--- config.mk ---
export PLATFORM = ihp-sg13g2
export DESIGN_NAME = snake_matrix_scan
export DESIGN_NICKNAME = d
export VERILOG_FILES = /design/src/rtl/snake_pkg.sv /design/src/rtl/snake_row_builder.sv /design/src/rtl/snake_matrix_scan.sv
export SDC_FILE = /design/constraint.sdc
export NUM_CORES = 1
export LEC_CHECK = 0
export ABC_AREA = 1
export BUFFER_PORTS_ARGS = -buffer_cell sg13g2_buf_2
export CORE_UTILIZATION = 58
export DETAILED_ROUTE_END_ITERATION = 6
export HOLD_SLACK_MARGIN = 0.05
export PLACE_DENSITY = 0.82
export SLEW_MARGIN = 10
export SYNTH_ARGS = -nofsm -noshare
export SYNTH_HDL_FRONTEND = slang
export SYNTH_SLANG_ARGS = --single-unit
--- constraint.sdc ---
create_clock -name clkn -period 4.31 [get_ports clkn]
set_input_delay 1.293 -clock clkn [delete_from_list [all_inputs] [get_ports clkn]]
set_output_delay 1.293 -clock clkn [all_outputs]
set_load 0.005 [all_outputs]
--- src/rtl/snake_pkg.sv ---
// rtl/snake_pkg.sv - shared constants, coordinate helpers and scan state type for the snake display
package snake_pkg;

  localparam int N_SEG       = 10;
  localparam int MATRIX_DIM  = 8;
  localparam int BUILD_STEPS = N_SEG + 1;

  localparam logic [7:0] PAT_WIN         = 8'hFF;
  localparam logic [7:0] PAT_BORDER_EDGE = 8'hFF;
  localparam logic [7:0] PAT_BORDER_SIDE = 8'h81;

  typedef enum logic [1:0] {
    ST_SNAP,
    ST_BUILD,
    ST_SHOW
  } scan_state_t;

  function automatic logic [3:0] coord_row(input logic [7:0] c);
    return c[7:4];
  endfunction

  function automatic logic [3:0] coord_col(input logic [7:0] c);
    return c[3:0];
  endfunction

  // Fields above 7 are off-matrix, so both row and column must have bit 3 clear.
  function automatic logic [7:0] coord_bit(input logic [7:0] c, input logic [2:0] row);
    logic [3:0] r;
    logic [3:0] k;
    r = coord_row(c);
    k = coord_col(c);
    if (r == {1'b0, row} && !k[3])
      return 8'b1 << k[2:0];
    return 8'h00;
  endfunction

  function automatic logic [7:0] overlay_pattern(input logic win, input logic over,
                                                 input logic start, input logic [2:0] row,
                                                 input logic [7:0] normal);
    if (win)
      return PAT_WIN;
    if (over)
      return (8'b1 << row) | (8'b1 << (3'd7 - row));
    if (start)
      return (row == 3'd0 || row == 3'd7) ? PAT_BORDER_EDGE : PAT_BORDER_SIDE;
    return normal;
  endfunction

endpackage

--- src/rtl/snake_row_builder.sv ---
// rtl/snake_row_builder.sv - serial 11-step OR-accumulator producing one row bitmap
module snake_row_builder
  import snake_pkg::*;
(
  input  logic                   clkn,
  input  logic                   reset,
  input  logic                   step,
  input  logic                   first,
  input  logic [2:0]             row,
  input  logic [3:0]             idx,
  input  logic [N_SEG-1:0][7:0]  seg,
  input  logic [7:0]             food,
  input  logic [3:0]             len,
  input  logic                   food_vis,
  output logic [7:0]             bitmap
);

  logic [7:0] acc;
  logic [7:0] term;

  always_comb begin
    term = 8'h00;
    for (int i = 0; i < N_SEG; i++) begin
      if (idx == 4'(i) && 4'(i) < len)
        term = coord_bit(seg[i], row);
    end
    if (idx == 4'(N_SEG) && food_vis)
      term = coord_bit(food, row);
    // Step 0 starts from an empty row so the previous row never leaks in.
    bitmap = (first ? 8'h00 : acc) | term;
  end

  always_ff @(posedge clkn or posedge reset) begin
    if (reset)
      acc <= 8'h00;
    else if (step)
      acc <= bitmap;
  end

endmodule

--- src/rtl/snake_matrix_scan.sv ---
// rtl/snake_matrix_scan.sv - frame-snapshotting row-scan driver for the 8x8 snake LED matrix
module snake_matrix_scan
  import snake_pkg::*;
#(
  parameter int ROW_TICKS       = 1000,
  parameter int FOOD_BLINK_LOG2 = 4
) (
  input  logic       clkn,
  input  logic       reset,
  input  logic       display,
  input  logic       draw_start,
  input  logic       draw_over,
  input  logic       draw_win,
  input  logic [4:0] snake_len,
  input  logic [7:0] snake_0,
  input  logic [7:0] snake_1,
  input  logic [7:0] snake_2,
  input  logic [7:0] snake_3,
  input  logic [7:0] snake_4,
  input  logic [7:0] snake_5,
  input  logic [7:0] snake_6,
  input  logic [7:0] snake_7,
  input  logic [7:0] snake_8,
  input  logic [7:0] snake_9,
  input  logic [7:0] food,
  output logic [7:0] row_n,
  output logic [7:0] col,
  output logic       frame_done
);

  localparam int CW = $clog2(ROW_TICKS);
  localparam int FW = FOOD_BLINK_LOG2 + 1;

  scan_state_t          state, state_next;
  logic [CW-1:0]        cnt;
  logic [2:0]           row;
  logic [FW-1:0]        frame_cnt;

  logic [3:0]           len_s;
  logic [N_SEG-1:0][7:0] seg_s;
  logic [N_SEG-1:0][7:0] seg_in;
  logic [7:0]           food_s;
  logic                 win_s, over_s, start_s, disp_s;

  logic                 build_last, show_last, frame_last;
  logic [7:0]           bitmap;
  logic [7:0]           row_n_next, col_next;
  logic                 frame_done_next;

  assign seg_in = {snake_9, snake_8, snake_7, snake_6, snake_5,
                   snake_4, snake_3, snake_2, snake_1, snake_0};

  assign build_last = (state == ST_BUILD) && (cnt == CW'(BUILD_STEPS - 1));
  assign show_last  = (state == ST_SHOW) && (cnt == CW'(ROW_TICKS - 1));
  assign frame_last = show_last && (row == 3'd7);

  snake_row_builder u_builder (
    .clkn     (clkn),
    .reset    (reset),
    .step     (state == ST_BUILD),
    .first    (cnt == '0),
    .row      (row),
    .idx      (cnt[3:0]),
    .seg      (seg_s),
    .food     (food_s),
    .len      (len_s),
    .food_vis (~frame_cnt[FW-1]),
    .bitmap   (bitmap)
  );

  always_comb begin
    state_next      = state;
    row_n_next      = row_n;
    col_next        = col;
    frame_done_next = 1'b0;
    case (state)
      ST_SNAP:  state_next = ST_BUILD;
      ST_BUILD: if (build_last) state_next = ST_SHOW;
      ST_SHOW:  if (show_last) state_next = (row == 3'd7) ? ST_SNAP : ST_BUILD;
      default:  state_next = ST_SNAP;
    endcase
    // Outputs are loaded alongside the final accumulate step so SHOW opens with valid data.
    if (build_last && disp_s) begin
      row_n_next = ~(8'b1 << row);
      col_next   = overlay_pattern(win_s, over_s, start_s, row, bitmap);
    end
    if (show_last) begin
      row_n_next      = 8'hFF;
      col_next        = 8'h00;
      frame_done_next = (row == 3'd7);
    end
  end

  always_ff @(posedge clkn or posedge reset) begin
    if (reset) begin
      state      <= ST_SNAP;
      cnt        <= '0;
      row        <= 3'd0;
      frame_cnt  <= '0;
      row_n      <= 8'hFF;
      col        <= 8'h00;
      frame_done <= 1'b0;
    end else begin
      state      <= state_next;
      cnt        <= (state_next != state) ? '0 : cnt + 1'b1;
      row_n      <= row_n_next;
      col        <= col_next;
      frame_done <= frame_done_next;
      if (state == ST_SNAP)
        row <= 3'd0;
      else if (show_last && row != 3'd7)
        row <= row + 3'd1;
      if (frame_last)
        frame_cnt <= frame_cnt + 1'b1;
    end
  end

  always_ff @(posedge clkn or posedge reset) begin
    if (reset) begin
      len_s   <= 4'd0;
      seg_s   <= '0;
      food_s  <= 8'h00;
      win_s   <= 1'b0;
      over_s  <= 1'b0;
      start_s <= 1'b0;
      disp_s  <= 1'b0;
    end else if (state == ST_SNAP) begin
      len_s   <= (snake_len > 5'd10) ? 4'd10 : snake_len[3:0];
      seg_s   <= seg_in;
      food_s  <= food;
      win_s   <= draw_win;
      over_s  <= draw_over;
      start_s <= draw_start;
      disp_s  <= display;
    end
  end

endmodule

==> results of run 1 <==
## final timing paths
path / start / endpoint / slack [ns]
min in group asynchronous: reset / food_s[5] / 1.28
worst max-delay path: reset / seg_s[18] / 2.03
worst max register to register: row[0] / col[0] / 2.27
worst min register to register: frame_cnt[4] / frame_cnt[4] / 0.28
max in group clkn: row[0] / col[0] / 2.27
worst min-delay path: frame_cnt[4] / frame_cnt[4] / 0.28
## layout by cell type, fill, tap and decap left out, types with 6 or more instances in the layout
| master | Yosys | layout |
|---|---|---|
| sg13g2_buf_1 | 19 | 55 |
| sg13g2_mux2_1 | 56 | 56 |
| sg13g2_dfrbpq_1 | 141 | 141 |
| sg13g2_buf_8 | 9 | 33 |
| sg13g2_nand2b_1 | 7 | 7 |
| sg13g2_inv_1 | 85 | 98 |
| sg13g2_nor2b_1 | 22 | 22 |
| sg13g2_nor2_1 | 114 | 114 |
| sg13g2_o21ai_1 | 52 | 52 |
| sg13g2_a21o_1 | 11 | 11 |
| sg13g2_nor2_2 | 9 | 9 |
| sg13g2_a21oi_1 | 21 | 21 |
| sg13g2_buf_2 | 3 | 115 |
| sg13g2_nor3_1 | 38 | 38 |
| sg13g2_xnor2_1 | 32 | 32 |
| sg13g2_nand3_1 | 74 | 74 |
| sg13g2_buf_16 | 0 | 16 |
| sg13g2_nand4_1 | 6 | 6 |
| sg13g2_nand2_1 | 227 | 227 |
## synthesized netlist by cell type, drive strengths merged, types with 6 or more instances
cell type / number
a21o: 11
a21oi: 22
buf: 34
dfrbpq: 141
inv: 90
mux2: 56
nand2: 232
nand2b: 7
nand3: 74
nand4: 6
nor2: 123
nor2b: 22
nor3: 40
o21ai: 52
xnor2: 32
## layout make-up
| type | count | area (um2) | area share [%] |
|---|---|---|---|
| sequential | 141 | 6910 | 40.9 |
| multi-input combinational | 690 | 6460 | 38.3 |
| clock buffer | 49 | 1500 | 8.91 |
| timing repair buffer | 170 | 1440 | 8.54 |
| inverter | 90 | 503 | 2.98 |
| clock inverter | 13 | 70.8 | 0.419 |
## registers in the layout, indices dropped and copies added (netlist names)
register,flops
start_s,1
food_s,8
win_s,1
seg_s,80
u_builder.acc,8
row_n,8
disp_s,1
over_s,1
col,8
state,2
cnt,10
len_s,4
frame_cnt,5
row,3
frame_done,1
## power by group through the flow
stage               Combinational, mW  Sequential, mW  Clock, mW
global placement                0.126            1.82          0
global route                    0.145            1.82       1.65
floorplan                      0.0739            1.83          0
detailed placement              0.129            1.82          0
finish                          0.132            1.81       1.58
CTS                             0.131            1.81       1.59
## routing by layer
metal / up-vias / share of wire, % / global-route usage (%)
Metal1: 3577 / - / -
Metal2: 3156 / 52 / 26.8
Metal3: 177 / 45 / 17.6
Metal4: 4 / 3.2 / 0
Metal5: - / 0.023 / 0
## through the flow
stage	instance area, um2	hold WS, ns	total power, mW
floorplan	14300	0.260	1.90
global placement	15300	0.272	1.95
detailed placement	15300	0.273	1.95
CTS	16900	0.279	3.53
global route	16900	0.297	3.61
finish	16900	0.280	3.53
## logic make-up after synthesis
| logic type | count (synthesis) | synth area share, % |
|---|---|---|
| AOI/OAI and AO/OA | 86 | 5.79 |
| xor gates and xnor gates | 34 | 3.45 |
| buffers and inverters | 124 | 6.46 |
| DFF | 141 | 48.3 |
| muxes | 56 | 7.11 |
| and+or+nand+nor | 514 | 28.8 |
==> impl_summary.md, run 1 <==
STA
The minimum period implied by the final worst setup slack is 2.28 ns. The worst-case clock skew is 0.00498 ns. The pin slew with the least headroom to its limit is 0.522 ns. In this run the tightest slew margin relative to its limit is 79.2%.

The number of max-fanout violations in the final report was 1. The number of setup violations in the final report is 0. Based on the critical path, the design can be clocked at up to 439 MHz. The max-slew violation count came to 0. The final period utilization is 52.8%. Setup total negative slack on the finished layout was measured at 0 ns.

The final number of hold-violating endpoints is 0. Setup repair after global routing left no endpoint under its margin. The worst path meets setup with 2.03 ns of slack.

Drt
The per-cell via count in the routed design is 6.00. After detailed routing, the wire length on Metal2 is 15600 um. The number of vias after detailed routing is 6914. Wire segments on Metal3 add up to 13300 um in the final route. The DRC marker count from the first detailed-route iteration is 409. The number of iterations in the first detailed-routing pass is 4. The DRC violations left is 0.

Once detail routing completed, the nets flagged for antenna violations numbered 0. The Metal4 routed wirelength is 948 um. The total wirelength of the detailed-routed design is 29900 um. The average wire length per cell after detail routing is 25.9 um.

CTS
After clock tree synthesis, the setup repair step added 0 buffers. Counting along the longest clock path gives a buffer depth of 3. The number of clock sinks seen by CTS is 141. The clock latency of the later-clocked register in the worst-skew pair is 0.36 ns. The H-tree depth is 5.

The number of instances resized during post-cts repair is 0. Counting the buffers created by CTS gives 49. The clock tree from TritonCTS is built. For this design, the CTS-stage hold fixing added 0 buffers. The clock transition at the register clock pins on the worst setup and hold paths after CTS is 0.03 ns. The tree is rooted in a sg13g2_buf_8.

GRT
The total overflow left after global routing is 0. The number of global-route vias before repair is 6993. The global-route wire length before repair is 45900 um. The pin count of the biggest net entering global routing is 17.

The initial antenna violation count is 0. For this run, the total global-route usage over all layers was measured as 10.9%.

Worst setup path
STA classifies the critical path startpoint as a primary input. Broken down by cell family, the worst path's largest delay share belongs to buffers and inverters. In this run the number of cells on the critical path is 6.

The slowest stage of the critical path belongs to the cell sg13g2_buf_1. The critical path goes through buf_2 > inv_1 > buf_1 > buf_1 > buf_1 > buf_1. The worst endpoint data arrival time is 2.46 ns. The critical path buffer and inverter count is 6. In this run the worst path has a maximum fanout of 8. For the worst setup path, the data required time is 4.49 ns.

The start-to-end type of the worst setup path is primary input to asynchronous set/reset pin. The worst setup path is captured at an asynchronous set/reset pin. The number of cells traversed by the worst register-to-register path is 15. The most frequent cell on the critical path is sg13g2_buf_1.

In this design, the stage delay of the slowest critical-path cell is 0.25 ns.

Placement
The port buffer count is 115. Timing analysis after detailed placement gives a worst setup slack of 1.65 ns. The placed instance count is 1091. The weighted congestion at the end of routability-driven global placement is 0.550. Once detailed placement completed, the half-perimeter wirelength came to 23300 um.

Layout
The layout net count is 1241. The antenna diode instance count is 0. The proportion of layout cells with a drive suffix above 1 is 16.2%. The area overhead of the layout relative to synthesis is 18.2%. Counting the fill cells in the layout gives 1161. The finished layout holds 1153 standard cells, fillers aside. At the end of the flow the core is filled with cells to 69.6%.

Floorplanning
The height of the die is 192 um. For this floorplan the total number of well-tap instances is 0. From left edge to right edge, the die measures 192 um. The initial core utilization is 58.9%. The row count is 41. The floorplan step defined a core boundary enclosing 24300 um2. The die covers 36900 um2.

For this design the top-level I/O count stands at 116.

Pwr
The proportion of power drawn by combinational gates is 3.7%. The peak ir drop on the vdd network is 8060 uV. In this run the power density over the cells is 209 nW/um2. The leakage power is 569 nW. Summed over all nets, the switching power comes to 0.567 mW. In this run, flip-flops and latches consume 51.4% of the power. Of the total power, the clock network draws 44.9%. The switching power as a share of total power is 16.1%. The internal power summed over all cells is 2.96 mW.

Worst hold path
The depth of the worst hold-timing path is 1. The tightest min-delay check is of the flop to flop type.

Logic synthesis
The largest area contributor in the netlist is sg13g2_dfrbpq_1. In the synthesized netlist the dominant register cell turns out to be sg13g2_dfrbpq_1. The fraction of the yosys area taken by sequential cells is 48.3%. The number of synthesis warnings is 1. After technology mapping, the gate count stands at 955. The total of flip-flops plus latches after synthesis is 141. In the post-synthesis netlist, the biggest area contributors are sg13g2_dfrbpq_1 48%, sg13g2_nand2_1 12%, sg13g2_mux2_1 7.1%, sg13g2_nor2_1 5.8%, sg13g2_nand3_1 4.7%.

The unique cell type count in the Yosys netlist is 30. The share of synthesized area in the top cell type comes to 48.3%. Averaged over all synthesized cells, the footprint is 15.0 um2. The synthesized netlist net count is 1054. The post-synthesis cell area is 14300 um2.

Run status
The final reports fail on max-fanout violations. The flow ran to the end, but the final reports show violations.

Job
The max-cap check violation count is 0.
No activity file was read; power rests on OpenSTA's default activity.
==> run 2: changes to the inputs <==
==> constraint.sdc (replaced) <==
create_clock -name clkn -period 2.28 [get_ports clkn]
set_input_delay 0.684 -clock clkn [delete_from_list [all_inputs] [get_ports clkn]]
set_output_delay 0.684 -clock clkn [all_outputs]
set_load 0.005 [all_outputs]
==> impl_summary.md, run 2 (synthesis gave the netlist of run 1 again) <==
Pwr
The leakage power is 570 nW. The peak ir drop on the vdd network is 5810 uV. The power density relative to cell area is 394 nW/um2.

Placement
The port buffer count is 115. The placed instances occupy a cell area of 15400 um2. The placed wire-length estimate is 24500 um.

The weighted congestion at the end of routability-driven global placement is 0.604.

Worst hold path
The tightest min-delay check is of the flop to flop type.

Layout
The most common cell after layout, fill and taps aside is sg13g2_nand2_1. In the layout the commonest cells are 227 x sg13g2_nand2_1, 141 x sg13g2_dfrbpq_1, 121 x sg13g2_buf_2, 114 x sg13g2_nor2_1, 97 x sg13g2_inv_1. The number of antenna diodes in the final layout is 0.

The largest registers in the layout are seg_s: 80 flops, cnt: 10 flops. The cell area after layout is 17000 um2. For this run, the post-layout net count is 1249.

The register with the most flip-flops in the layout has 80 of them. The proportion of layout cells with a drive suffix above 1 is 16.7%. The register with the most flip-flops in the final layout is seg_s. The area overhead of the layout relative to synthesis is 18.7%.

Worst setup path
The critical path endpoint is col[7]. The critical path capture point type is a flop. For this design, the slowest cell found on the critical path is sg13g2_buf_1. The maximum fanout count along the critical path is 8.

At the worst endpoint, the arrival time is 2.04 ns. The critical path goes through buf_1 > xnor2_1 > nand2_1 > nor2_1 > nand3_1 > nor2b_1 > nor2_1 > nand2_1 > nor2_1 > nand3_1 > nand2_1 > nand2_1 > nand2_1 > nand2_1. The beginning of the worst register-to-register path is row[2].

The kind of start point of the critical path is a flop. In this run the register-to-register setup slack is 0.50 ns. The critical register-to-register path endpoint is col[7]. The required time at the endpoint of the critical path is 2.54 ns.

The largest single stage delay on the critical path is 0.29 ns. The number of cells traversed by the worst register-to-register path is 14. The most frequent cell on the critical path is sg13g2_nand2_1. Tracing the worst setup path back leads to its startpoint at row[2]. The critical path is of the flop to flop type.

Drt
After detailed routing, the number of vias per cell comes to 6.06. In this run, the number of DRC markers left after iteration 0 of detailed routing was 380. The Metal4 routed wirelength is 1700 um. The number of iterations in the first detailed-routing pass is 5. The total wirelength of the detailed-routed design is 31700 um.

Once detail routing completed, the nets flagged for antenna violations numbered 0. The average wire length per cell after detail routing is 27.3 um. The detailed router put a total of 16400 um of wire on Metal2. The DRC violations left is 0. The routed design uses 13600 um of Metal3 wire. The routed layout has 7032 vias.

Floorplanning
In this run the count of I/O pins placed on the die edge is 116. In this run the core area contains 41 standard-cell rows. The initial core utilization is 58.9%.

The floorplan step set the die width to 192 um. The core region is 24300 um2. The floorplan step defined a die boundary enclosing 36900 um2.

Across the placement rows, the number of tap cells is 0. The floorplan step set the die height to 192 um.

STA
The worst-case clock skew is 0.0197 ns. The number of max-fanout violations in the final report is 1. The worst path uses 78.1% of the clock period. The pin slew with the least headroom to its limit is 0.401 ns. The worst pin sits at a relative slew slack of 84.0%. The final number of hold-violating endpoints is 0. The max-slew violation count is 0.

Summed over all failing endpoints, the final setup total negative slack is 0 ns. The number of setup violations in the final report is 0. Timing would allow up to 562 MHz. Setup repair after global routing left no endpoint under its margin. The minimum period implied by the final worst setup slack is 1.78 ns.

Run status
The run finished, with violations left. The checks that failed: max-fanout violations.

CTS
The clock passes through at most 3 buffers. Clock tree synthesis found a total of 141 sinks. The clock latency of the later-clocked register in the worst-skew pair is 0.38 ns. The H-tree depth is 5. Gates resized during post-CTS repair numbered 0. The clock tree from TritonCTS is built. TritonCTS created 49 clock buffers.

The number of post-CTS setup repair buffers is 0. The number of hold buffers added after CTS was 0. Clock tree synthesis selected as its root buffer the cell sg13g2_buf_8.

The clock transition at the register clock pins on the worst setup and hold paths after CTS is 0.03 ns.

GRT
The pin count of the biggest net entering global routing is 17. The first global-routing pass estimated 48400 um of wire. The total track usage is 11.7%.

The number of global-route vias before repair came to 7151. The initial antenna violation count is 0. Summed over all layers, the global routing overflow is 0.

Job
Across the run, the number of max-cap violations was 0.
==> run 2: changes by cell type in the layout (fill, tap and decap cells not counted) <==
cell | previous run | this run
sg13g2_inv_2 | 4 | 5
sg13g2_buf_2 | 115 | 121
sg13g2_buf_1 | 55 | 57
sg13g2_inv_1 | 98 | 97
==> run 2: how the worst min path moves through the flow <==
stage	to	slack (ns)	startpoint	cells after the start
4_1_cts	frame_cnt[3]	0.29	frame_cnt[3]	1
5_1_grt	frame_cnt[3]	0.30	frame_cnt[3]	1
3_5_place_dp	row_n[6]	0.28	row_n[6]	2
2_1_floorplan	frame_cnt[4]	0.26	frame_cnt[4]	1
6_report	frame_cnt[3]	0.28	frame_cnt[3]	1
3_3_place_gp	frame_cnt[3]	0.27	frame_cnt[3]	1
==> run 2: per-stage QoR <==
step           setup WS [ns]  utilization, %  hold WS [ns]  instances  total power, mW
5_1_grt                0.322            69.9         0.299       1161             6.85
3_5_place_dp           0.562            63.4         0.283       1099             3.70
6_report               0.500            69.9         0.280       1161             6.68
2_1_floorplan          0.159               -         0.260        955             3.58
4_1_cts                0.542            69.9         0.286       1161             6.69
3_3_place_gp           0.614            63.4         0.274       1099             3.69
==> run 2: area by class of cell <==
cell class | count | area [um2]
clock buffer | 49 | 1500
fill | 1139 | 7290
sequential | 141 | 6910
inverter | 90 | 504
multi-input combinational | 690 | 6460
timing repair buffer | 178 | 1510
clock inverter | 13 | 70.8
==> run 2: per-layer routing <==
layer,vias to the layer above,part of all wire [%],global-route usage (%)
Metal4,6,5.3,0.618
Metal1,3598,-,-
Metal5,-,0.11,0
Metal2,3180,52,28.9
Metal3,248,43,18.4
==> run 2: worst max-delay path, delay by kind of cell, from the launching register on <==
| family | cells | cell delay (ns) |
|---|---|---|
| buffers and inverters | 1 | 0.29 |
| DFF | 1 | 0.28 |
| xor gates and xnor gates | 1 | 0.16 |
| and+or+nand+nor | 12 | 0.92 |
==> run 2: power by group <==
| part | internal, mW | total, mW | switching [mW] |
|---|---|---|---|
| Combinational | 0.121 | 0.256 | 0.135 |
| Sequential | 3.38 | 3.43 | 0.0506 |
| Clock | 2.10 | 3.00 | 0.901 |
